### src/rtl/mem_access_ctrl.sv
// Load/store sequencer in front of a word-wide data RAM: word loads, byte loads with
// optional sign extension, and byte stores done as read-modify-write.
module mem_access_ctrl #(
   parameter int unsigned DEPTH_BITS = 8,
   parameter int unsigned DATA_W     = 16
) (
   input  logic              CLK,
   input  logic              RST,
   input  logic              ReqValid,
   output logic              ReqReady,
   input  logic              ReqWrite,
   input  logic              ReqByte,
   input  logic              ReqSigned,
   input  logic [15:0]       ReqAddr,
   input  logic [DATA_W-1:0] ReqData,
   output logic              RespValid,
   output logic [DATA_W-1:0] RespData,
   output logic              RespErr,
   output logic [15:0]       RamAddress,
   output logic [15:0]       RamWriteAddr,
   output logic              RamRead,
   output logic              RamWrite,
   output logic              RamSearch,
   output logic [DATA_W-1:0] RamDataIn,
   input  logic [DATA_W-1:0] RamDataOut
);

   typedef enum logic [2:0] {StIdle, StRd, StWr, StRmwRd, StRmwWr, StResp} state_e;

   state_e            stateQ, stateD;
   logic              byteQ, signedQ, respErrQ;
   logic [15:0]       addrQ;
   logic [DATA_W-1:0] dataQ, mergeQ, respDataQ;

   logic [15:0]       reqIdx, curIdx;
   logic              reqOor, accept;
   logic [DATA_W-1:0] loadVal, mergeVal;

   // Byte addresses map to word index addr>>1; range check is on the word index.
   assign reqIdx = ReqByte ? {1'b0, ReqAddr[15:1]} : ReqAddr;
   assign curIdx = byteQ ? {1'b0, addrQ[15:1]} : addrQ;
   assign reqOor = (reqIdx >> DEPTH_BITS) != 16'd0;

   assign ReqReady  = (stateQ == StIdle) && !RST;
   assign accept    = ReqValid && ReqReady;
   assign RespValid = (stateQ == StResp) && !RST;
   assign RespData  = respDataQ;
   assign RespErr   = respErrQ;

   always_comb begin
      loadVal  = RamDataOut;
      mergeVal = RamDataOut;
      if (byteQ) begin
         loadVal = {{(DATA_W-8){signedQ & RamDataOut[7]}}, RamDataOut[7:0]};
      end
      // addr[0]=0 addresses the high lane, addr[0]=1 the low lane
      if (addrQ[0]) begin
         mergeVal[7:0] = dataQ[7:0];
      end else begin
         mergeVal[DATA_W-1:8] = (DATA_W-8)'(dataQ[7:0]);
      end
   end

   always_comb begin
      stateD = stateQ;
      unique case (stateQ)
         StIdle: begin
            if (accept) begin
               if (reqOor)         stateD = StResp;
               else if (!ReqWrite) stateD = StRd;
               else if (ReqByte)   stateD = StRmwRd;
               else                stateD = StWr;
            end
         end
         StRd, StWr, StRmwWr: stateD = StResp;
         StRmwRd:             stateD = StRmwWr;
         StResp:              stateD = StIdle;
         default:             stateD = StIdle;
      endcase
   end

   // RAM pins decode from state; reset kills the strobes in the same cycle.
   always_comb begin
      RamAddress   = '0;
      RamWriteAddr = '0;
      RamRead      = 1'b0;
      RamWrite     = 1'b0;
      RamSearch    = 1'b0;
      RamDataIn    = '0;
      if (!RST) begin
         unique case (stateQ)
            StRd: begin
               RamRead    = 1'b1;
               RamSearch  = byteQ;
               RamAddress = byteQ ? addrQ : curIdx;
            end
            StRmwRd: begin
               RamRead    = 1'b1;
               RamAddress = curIdx;
            end
            StWr: begin
               RamWrite     = 1'b1;
               RamWriteAddr = curIdx;
               RamDataIn    = dataQ;
            end
            StRmwWr: begin
               RamWrite     = 1'b1;
               RamWriteAddr = curIdx;
               RamDataIn    = mergeQ;
            end
            default: ;
         endcase
      end
   end

   always_ff @(posedge CLK) begin
      if (RST) begin
         stateQ    <= StIdle;
         byteQ     <= 1'b0;
         signedQ   <= 1'b0;
         addrQ     <= '0;
         dataQ     <= '0;
         mergeQ    <= '0;
         respDataQ <= '0;
         respErrQ  <= 1'b0;
      end else begin
         stateQ <= stateD;
         if (accept) begin
            byteQ   <= ReqByte;
            signedQ <= ReqSigned;
            addrQ   <= ReqAddr;
            dataQ   <= ReqData;
            if (reqOor) begin
               respDataQ <= '0;
               respErrQ  <= 1'b1;
            end
         end
         unique case (stateQ)
            StRd: begin
               respDataQ <= loadVal;
               respErrQ  <= 1'b0;
            end
            StRmwRd: mergeQ <= mergeVal;
            StWr, StRmwWr: begin
               respDataQ <= '0;
               respErrQ  <= 1'b0;
            end
            default: ;
         endcase
      end
   end

endmodule

### config.mk
export PLATFORM = asap7
export DESIGN_NAME = mem_access_ctrl
export DESIGN_NICKNAME = d
export VERILOG_FILES = /design/src/rtl/mem_access_ctrl.sv
export SDC_FILE = /design/constraint.sdc
export NUM_CORES = 1
export LEC_CHECK = 0
export BUFFER_PORTS_ARGS = -buffer_cell BUFx4_ASAP7_75t_R
export CORE_ASPECT_RATIO = 0.9
export CORE_MARGIN = 1
export CORE_UTILIZATION = 38
export CORNER = TC
export DETAILED_ROUTE_END_ITERATION = 7
export SETUP_SLACK_MARGIN = 40.0
export SYNTH_ARGS = -nofsm -noshare
export SYNTH_HDL_FRONTEND = slang
export SYNTH_SLANG_ARGS = --single-unit
### constraint.sdc
# times in ps, capacitances in fF
create_clock -name CLK -period 249 [get_ports CLK]
set_input_delay 24.9 -clock CLK [delete_from_list [all_inputs] [get_ports CLK]]
set_output_delay 24.9 -clock CLK [all_outputs]
set_load 1 [all_outputs]
==> flow_metrics.py, run 1 <==
metrics = {
    "synth": {
        "yosys_warnings": 1,
        "synth_compound_area_share_pct": 35.7,
        "synth_area_leader_cell": "DFFHQNx1",
        "synth.distinct_cells": 28,
        "seq_area_frac_synth_pct": 38.2,
        "synth_xor_xnor_area_share_pct": 0.601,
        "yosys-top-cells-area": "DFFHQNx1, OA211x2, OAI22x1",
        "syn_avg_cell_area_sq_um": 0.135,
        "syn-num-nets": 451,
        "synth_area_sq_um": 53.4,
        "syn-instance-count": 397,
        "yosys.area_share.simple_pct": 15.6,
        "synth_fa_ha_area_share_pct": 0,
        "yosys.area.top_type_share_pct": 38.2,
        "synth_comb_area_leader": "compound AO/OA/AOI/OAI gates",
        "ys_seq_elements": 70,
    },
    "global_routing": {
        "grt_max_degree": 34,
        "grt_pass1_vias": 4462,
        "grt_pass1_wl_mm": 2.30,
        "grt_use_total_pct": 9.48,
        "overflow": 0,
    },
    "finish": {
        "layout-drive-gt1-share_pct": 51.8,
        "nets": 647,
        "final_util_pct": 58.3,
        "area.growth.synth_to_final_pct": 50.0,
        "n_antenna_cell": 0,
    },
    "clocking": {
        "cts-root-buf": "BUFx4",
        "clock_latency_ps": 63,
        "cts_tree": "done",
        "cts.htree.levels": 3,
        "clk_pin_slew_ps": 25,
        "clock_path_buffers": 2,
        "cts_sinks": 70,
        "cts_inserted_buffers": 9,
    },
    "drt": {
        "ant_nets": 0,
        "drc": 0,
        "drtIter0Drc": 147,
        "wl_m2_um": 636,
        "maxUsedRoutingLayer": "M5",
        "viasPerCell": 7.15,
        "route.m3.wl_um": 654,
        "vias": 4864,
        "wl_mm": 1.50,
        "firstDrtPassIters": 3,
        "wl_per_cell_um": 2.21,
        "wl_m4_um": 142,
    },
    "critical_path": {
        "cp.arrival_ps": 288,
        "cpMaxStageDelayCell": "DFFHQNx1",
        "end_kind": "output port",
        "cp_cell_sequence": "INVx2 -> OR3x1 -> OR3x1 -> BUFx6f -> OAI22x1 -> BUFx4f",
        "crit_fanout": 8,
        "critPathLaunchType": "flip-flop",
        "cp_slowest_stage_delay_ps": 67,
        "cp_common_cell": "OR3x1",
        "criticalPathCategory": "flip-flop to output port",
        "required_ps": 224,
    },
    "sta": {
        "rsz0062_at_grt": "true",
        "maxSlewViolCount": 0,
        "fin_crit_ps": 313,
        "fin_ws_ps": -63.9,
        "fmax_mhz": 3200,
        "finalSetupViolCount": 104,
        "hold_violations": 0,
        "tightest_slew_ps": 94.6,
        "relSlewSlack_pct": 70.4,
        "finClkSkew_ps": 3.25,
        "fin_crit_sh_pct": 126,
    },
    "place": {
        "place_hpwl_mm": 1.03,
        "port_buffers": 123,
        "pre_cts_slack_ps": -1.03,
        "gp_congestion": 0.543,
    },
    "outcome": {
        "outcome": "finished with violations",
        "violations": "negative setup slack",
    },
    "run": {
        "max_cap_viol_count": 0,
    },
    "die": {
        "fp-row-count": 41,
        "die_w_um": 14.5,
        "die-area_sq_um": 192,
        "die_h_um": 13.2,
        "pin_count": 124,
        "start_util_pct": 38.8,
        "core_area_sq_um": 137,
    },
    "pwr": {
        "power_leakage_uw": 0.0913,
        "power_density_nw_per_um2": 11000,
        "peakVddDrop_uv": 3640,
    },
    "worst_hold_path": {
        "hp-class": "input pin to flip-flop",
    },
}
[report_power, final]
part | leakage [uW] | internal, uW | switching (uW)
logic | 0.0727 | 117 | 89.9
registers | 0.0156 | 363 | 23.7
clock network | 0.00301 | 163 | 126
[path summary, 6_finish.rpt]
| kind | startpoint | to | slack, ps | depth (start not counted) |
|---|---|---|---|---|
| worst min-delay path | RamDataOut[12] | RespData[12] | 5 | 3 |
| worst max register to register | stateQ[1] | dataQ[15] | -30 | 9 |
| worst max-delay path | stateQ[2] | RamAddress[11] | -64 | 6 |
| worst min register to register | mergeQ[5] | mergeQ[5] | 61 | 1 |
[cell usage after synthesis, drive strengths merged]
library cell	n
DFFHQN	70
INV	41
BUF	37
NAND2	33
OA211	31
AO21	26
OAI21	25
AND3	23
OAI22	23
AOI211	19
OA21	17
AO32	16
OR3	13
AND4	4
NOR2	4
OR2	4
AND2	3
OR4	3
AND5	2
XOR2	2
NAND3	1
[logic make-up (layout without fill, tap and decap cells)]
| family | count (synthesis) | in the layout |
|---|---|---|
| simple gates | 90 | 92 |
| buf+inv | 78 | 277 |
| compound gates | 157 | 157 |
| xor+xnor | 2 | 2 |
| flops | 70 | 70 |
[cell usage in the layout (no fill, tap or decap), types with 2 or more instances in the layout]
cell type / synthesis / routed
OR3x2: 0 / 2
OA21x2: 17 / 17
BUFx10: 0 / 3
BUFx12f: 1 / 7
BUFx3: 6 / 21
XOR2x2: 2 / 2
AOI211x1: 19 / 19
BUFx4f: 0 / 35
OR2x2: 3 / 2
BUFx4: 0 / 79
AO21x1: 26 / 26
OR4x1: 3 / 3
OAI21x1: 25 / 25
OR2x6: 1 / 3
BUFx2: 24 / 48
BUFx6f: 6 / 40
AND3x4: 0 / 3
INVx2: 2 / 3
OA211x2: 31 / 31
AND4x1: 3 / 3
AND2x4: 0 / 3
OAI22x1: 23 / 23
OR3x1: 13 / 11
INVx1: 39 / 37
DFFHQNx1: 70 / 70
NOR2x2: 0 / 2
AND3x1: 22 / 20
NAND2x1: 33 / 32
AO32x1: 16 / 16
NOR2x1: 4 / 2
[registers in the layout (all words and copies together) (netlist names)]
| signal | flops |
|---|---|
| addrQ | 16 |
| stateQ | 3 |
| signedQ | 1 |
| byteQ | 1 |
| RespErr | 1 |
| mergeQ | 16 |
| dataQ | 16 |
| RespData | 16 |
[stage by stage]
step | setup TNS [ps] | cells | power, uW | hold WS, ps | cell area (sq um)
finish | -4278 | 680 | 883 | 4.56 | 80.1
global route | -5071 | 680 | 905 | 0.818 | 80.1
CTS | -3433 | 675 | 876 | 2.79 | 78.7
detailed placement | -2.34 | 591 | 561 | 53.4 | 68.1
global placement | 0 | 591 | 561 | 53.2 | 68.1
floorplan | -99.2 | 397 | 510 | 26.8 | 55.0
[critical path: cells and delay by family (launching register included)]
kind                   cells  cell delay, ps
AO/OA/AOI/OAI              1              18
flip-flops                 1              67
AND/OR/NAND/NOR            2              72
buffers and inverters      3              63
[final cells by class]
type | instances | area, sq um
clock inverter | 2 | 0.190
fill | 764 | 57.4
clock buffer | 14 | 2.04
timing repair buffer | 220 | 24.2
multi-input combinational | 251 | 29.0
inverter | 41 | 1.88
tap | 82 | 2.39
sequential | 70 | 20.4
[layer usage]
layer  up-vias  global-route usage, %
M7           -                      0
M6           0                      0
M5           0                   3.90
M4          85                   2.70
M3         345                   16.4
M2        2605                   23.9
M1        1829                      -
[timing repair]
item / 4_1_cts / 5_1_grt
pin swaps: 33 / 44
gates resized for setup: 112 / 18
setup endpoints to repair: 112 / 119
gates cloned: 10 / 1
hold buffers: 46 / 1
hold endpoints to repair: 47 / 1
setup buffers: 12 / 3
No activity file was read; power rests on OpenSTA's default activity.
==> run 2, diff against run 1 <==
- GPL_TIMING_DRIVEN: unset -> 0
- TNS_END_PERCENT: unset -> 1
==> run 2 against run 1 <==
Effect of this change: clock power rose by 8.3%; via count down 3.5%; clock skew increased by 0.15 ps; hold slack got worse by 0.23 ps; critical path type unchanged; maximum frequency decreased by 4.8%; sequential power barely moved; the run still ends with negative setup slack unresolved; die area stayed put; first-iteration DRC count fell by 15%; cell count grew 2.1%; global-route usage decreased by 0.14 points; sequential cell count unchanged; design area unchanged.
==> flow_metrics.py, run 2 (synthesis gave the netlist of run 1 again) <==
metrics = {
    "pwr": {
        "swShare_pct": 26.5,
        "p_comb_share_pct": 22.1,
        "peakVddDrop_uv": 3570,
        "pwr-share-seq_pct": 42.9,
        "p_int_uw": 660,
        "p_clk_share_pct": 35.0,
        "switchingPower_uw": 239,
        "power_density_nw_per_um2": 11200,
        "power_leakage_uw": 0.0908,
    },
    "critical_path": {
        "cp.arrival_ps": 304,
        "crit_fanout": 6,
        "end_kind": "output port",
        "criticalPathCategory": "flip-flop to output port",
        "cp_common_cell": "BUFx6f",
        "cpMaxStageDelayCell": "DFFHQNx1",
        "cp_cell_sequence": "BUFx6f -> OR3x1 -> BUFx6f -> OR3x1 -> BUFx6f -> BUFx12f -> OAI22x1 -> BUFx4f",
        "r2r_cells": 9,
        "critPathLaunchType": "flip-flop",
        "reg2reg_from": "stateQ[2]",
        "timing.rr.end": "RespData[13]",
        "reg2reg_slack_ps": -22,
        "cp_slowest_stage_delay_ps": 55,
        "required_ps": 224,
    },
    "finish": {
        "layout-drive-gt1-share_pct": 52.1,
        "final_common_cell": "BUFx4",
        "area.growth.synth_to_final_pct": 50.0,
        "nets": 661,
        "final_cell_area_sq_um": 80.1,
        "final_cell_mix": "BUFx4, DFFHQNx1, BUFx2, BUFx4f, INVx1",
        "n_antenna_cell": 0,
        "num-fill-cells": 714,
    },
    "global_routing": {
        "grt_max_degree": 13,
        "grt_pass1_vias": 4540,
        "grt_most_used_layer": "M2",
        "overflow": 0,
        "grtUsagem2_pct": 22.3,
        "grt_use_m4_pct": 2.58,
        "grt_use_total_pct": 9.34,
        "grt_pass1_wl_mm": 2.27,
        "grt_use_m3_pct": 16.8,
    },
    "die": {
        "core_area_sq_um": 137,
        "fp-row-count": 41,
        "start_util_pct": 38.8,
        "die_h_um": 13.2,
        "die-area_sq_um": 192,
        "die_w_um": 14.5,
        "pin_count": 124,
    },
    "sta": {
        "fmax_mhz": 3040,
        "hold_violations": 0,
        "relSlewSlack_pct": 75.7,
        "tightest_slew_ps": 77.9,
        "finalSetupViolCount": 103,
        "fin_ws_ps": -79.8,
        "fin_crit_sh_pct": 132,
        "maxSlewViolCount": 0,
        "finClkSkew_ps": 3.40,
        "tns_ps": -4122,
        "fin_crit_ps": 329,
        "rsz0062_at_grt": "true",
    },
    "worst_hold_path": {
        "hp-class": "input pin to flip-flop",
        "worstHoldStart": "ReqAddr[1]",
        "hold_path_depth": 3,
        "holdPathEnd": "addrQ[1]",
    },
    "clocking": {
        "clock_latency_ps": 64,
        "cts_inserted_buffers": 9,
        "clk_pin_slew_ps": 24,
        "cts_sinks": 70,
        "cts-root-buf": "BUFx4",
        "cts_tree": "done",
        "clock_path_buffers": 2,
        "cts.htree.levels": 3,
    },
    "drt": {
        "firstDrtPassIters": 3,
        "wl_per_cell_um": 2.10,
        "vias": 4693,
        "drtIter0Drc": 125,
        "drc": 0,
        "viasPerCell": 6.76,
        "ant_nets": 0,
        "wl_mm": 1.45,
    },
    "place": {
        "place_hpwl_mm": 1.09,
        "port_buffers": 123,
        "placed_cell_area_sq_um": 68.4,
        "gp_congestion": 0.575,
    },
    "outcome": {
        "outcome": "finished with violations",
        "violations": "negative setup slack",
    },
    "run": {
        "max_cap_viol_count": 0,
    },
}
[run 2: cell types whose count changed in the layout (fill, tap and decap cells not counted), sizes merged]
cell  change
INV       -1
AND3      -1
OR2       -1
BUF      +17
[run 2: power groups by stage]
stage	registers (uW)	logic (uW)	clock network, uW
2_1_floorplan	397	104	0
3_3_place_gp	400	158	0
3_5_place_dp	400	159	0
4_1_cts	385	196	316
5_1_grt	387	208	328
6_report	386	199	314
[run 2: metal layers]
layer	routed length [um]	up-vias
M1	-	1854
M5	87	0
M7	0	-
M2	608	2461
M6	0	0
M4	120	90
M3	637	288
[run 2: per-stage QoR]
step	setup WS, ps	util [%]	cells	power (uW)	hold slack [ps]
floorplan	-9.98	-	397	500	26.8
global placement	-59.0	49.7	602	558	53.4
detailed placement	-59.2	49.7	602	560	53.6
CTS	-80.9	57.4	684	898	2.01
global route	-90.5	58.3	694	923	0.0705
finish	-79.8	58.3	694	899	4.33
[run 2: how the worst max path moves through the flow]
| stage | cells past startpoint | to | startpoint |
|---|---|---|---|
| after floorplan | 7 | RamAddress[10] | stateQ[2] |
| after detailed placement | 6 | RamAddress[10] | stateQ[2] |
| after global placement | 6 | RamAddress[11] | stateQ[2] |
| after global routing | 8 | RamAddress[11] | stateQ[1] |
| after CTS | 8 | RamAddress[5] | stateQ[1] |
| final | 8 | RamAddress[11] | stateQ[1] |
[run 2: final cells by class]
class,instances,area (sq um),share of cell area (%)
plain buffers,37,4.48,5.59
well taps,82,2.39,2.99
clock inverters,1,0.117,0.146
clock buffers,15,2.35,2.93
inverters,41,1.85,2.31
multi-input cells,249,28.2,35.2
repair buffers,199,20.3,25.3
flip-flops and latches,70,20.4,25.5
[run 2: repair_timing]
item                                    CTS  global route
endpoints found under the hold margin    45             9
gates cloned                              3             0
endpoints found under the setup margin  119           121
setup buffers                            18             1
hold buffers                             45             9
resized for setup                       110            14
pin swaps                                10             3
[run 2: critical path: cells and delay by family (launching register included)]
| kind | cells | cell delay (ps) |
|---|---|---|
| compound gates | 1 | 14 |
| buf+inv | 5 | 107 |
| flops | 1 | 55 |
| simple gates | 2 | 61 |
==> run 3, diff against run 2 <==
- SKIP_LAST_GASP: unset -> 1
==> run 3 against run 2 <==
Effect of this change: the flow still finishes with violations (negative setup slack); die area stayed put; clock power hardly changed; critical path depth is 1 lower; design area is 2.4% lower; power is 1.3% lower; register-to-register slack worse by 17 ps; maximum frequency is 0.33% higher; sequential share of layout area is 0.63 points higher; wire length is 0.14% lower; non-clock buffer count is 1 higher; largest power group unchanged.
==> flow_metrics.py, run 3 (synthesis gave the netlist of run 1 again) <==
metrics = {
    "sta": {
        "finClkSkew_ps": 3.59,
        "relSlewSlack_pct": 77.1,
        "fmax_mhz": 3050,
        "fin_ws_ps": -78.7,
        "rsz0062_at_grt": "true",
        "tns_ps": -5087,
        "maxSlewViolCount": 0,
        "hold_violations": 0,
        "fin_crit_sh_pct": 132,
        "finalSetupViolCount": 103,
        "fin_crit_ps": 328,
        "tightest_slew_ps": 73.3,
    },
    "die": {
        "core_area_sq_um": 137,
        "start_util_pct": 38.8,
        "die_w_um": 14.5,
        "die-area_sq_um": 192,
        "fp-row-count": 41,
        "die_h_um": 13.2,
        "pin_count": 124,
    },
    "global_routing": {
        "grt_use_m4_pct": 2.55,
        "grt_pass1_wl_mm": 2.26,
        "grt_use_m3_pct": 16.7,
        "grt_pass1_vias": 4545,
        "grt_use_total_pct": 9.29,
        "grtUsagem2_pct": 22.2,
        "grt_max_degree": 13,
        "grt_most_used_layer": "M2",
        "overflow": 0,
    },
    "drt": {
        "firstDrtPassIters": 4,
        "drc": 0,
        "ant_nets": 0,
        "wl_per_cell_um": 2.09,
        "vias": 4733,
        "route.m3.wl_um": 637,
        "wl_m2_um": 612,
        "viasPerCell": 6.81,
        "wl_m4_um": 117,
        "drtIter0Drc": 121,
        "wl_mm": 1.45,
    },
    "worst_hold_path": {
        "hp-class": "input pin to flip-flop",
    },
    "finish": {
        "n_antenna_cell": 0,
        "final_common_cell": "BUFx4",
        "nets": 662,
        "final_cell_area_sq_um": 78.2,
        "fin_cells": 695,
        "layout-drive-gt1-share_pct": 52.0,
        "final_cell_mix": "BUFx4, BUFx2, DFFHQNx1, INVx1, BUFx4f",
        "area.growth.synth_to_final_pct": 46.4,
    },
    "clocking": {
        "cts_sinks": 70,
        "cts.htree.levels": 3,
        "cts-root-buf": "BUFx4",
        "clock_path_buffers": 2,
        "clock_latency_ps": 64,
        "clk_pin_slew_ps": 23,
        "cts_tree": "done",
        "cts_inserted_buffers": 9,
    },
    "run": {
        "max_cap_viol_count": 0,
    },
    "pwr": {
        "peakVddDrop_uv": 3490,
        "power_density_nw_per_um2": 11400,
        "power_leakage_uw": 0.0850,
    },
    "critical_path": {
        "cp.arrival_ps": 303,
        "criticalPathCategory": "flip-flop to output port",
        "crit_fanout": 7,
        "required_ps": 224,
        "critPathLaunchType": "flip-flop",
        "end_kind": "output port",
    },
    "place": {
        "placed_cell_area_sq_um": 68.4,
        "gp_congestion": 0.575,
        "port_buffers": 123,
        "dp.cells": 602,
        "place_hpwl_mm": 1.09,
    },
    "outcome": {
        "violations": "negative setup slack",
        "outcome": "finished with violations",
    },
}
run 3: cell types whose count changed in the layout (fill, tap and decap cells not counted), moves of 2 or more:
| cell | before | now |
|---|---|---|
| BUFx2 | 67 | 76 |
| BUFx4 | 81 | 102 |
| BUFx6f | 36 | 12 |
| BUFx3 | 20 | 22 |
| BUFx4f | 39 | 34 |
| AND2x2 | 1 | 3 |
| BUFx12f | 5 | 3 |
| AND2x4 | 2 | 0 |
run 3: worst paths after layout:
path	startpoint	to	slack, ps	depth (start not counted)
worst max-delay path	stateQ[2]	RamWriteAddr[9]	-79	7
worst min-delay path	ReqAddr[2]	addrQ[2]	5	3
worst max register to register	stateQ[1]	RespData[8]	-38	8
worst min register to register	mergeQ[2]	mergeQ[2]	61	1
run 3: cell type report:
class,count,area (sq um)
flip-flops and latches,70,20.4
fillers,714,59.3
clock buffers,15,2.35
plain buffers,37,3.72
multi-input cells,249,27.9
well taps,82,2.39
repair buffers,200,19.4
inverters,41,1.84
clock inverters,1,0.117
run 3: critical path, cell delays in order, from the launching register on:
cell and delay (ps):
DFFHQNx1 60, BUFx3 26, BUFx6f 19, XOR2x2 29, AND3x4 28, BUFx6f 20, OA211x2 37, BUFx4f 20
run 3: timing repair:
item,CTS,global route
endpoints found under the setup margin,119,121
pin swaps,7,1
hold buffers,45,10
gates cloned,3,0
setup buffers,18,1
gates resized for setup,51,3
hold endpoints to repair,45,10
run 3: metal layers:
metal / up-vias / share of wire, %
M1: 1856 / -
M2: 2489 / 42
M3: 299 / 44
M4: 89 / 8.1
M5: 0 / 5.9
M6: 0 / 0
M7: - / 0
run 3: where the power goes:
part | internal, uW | switching [uW] | leakage, uW
combinational | 103 | 85.6 | 0.0661
sequential | 363 | 22.1 | 0.0156
clock | 186 | 127 | 0.00338
run 3: through the flow:
stage | util [%] | worst slack [ps] | power [uW] | hold slack [ps]
6_report | 56.9 | -78.7 | 887 | 4.66
5_1_grt | 56.9 | -89.8 | 912 | 0.177
4_1_cts | 56.1 | -80.9 | 888 | 2.01
3_5_place_dp | 49.7 | -59.2 | 560 | 53.6
3_3_place_gp | 49.7 | -59.0 | 558 | 53.4
2_1_floorplan | - | -9.98 | 500 | 26.8
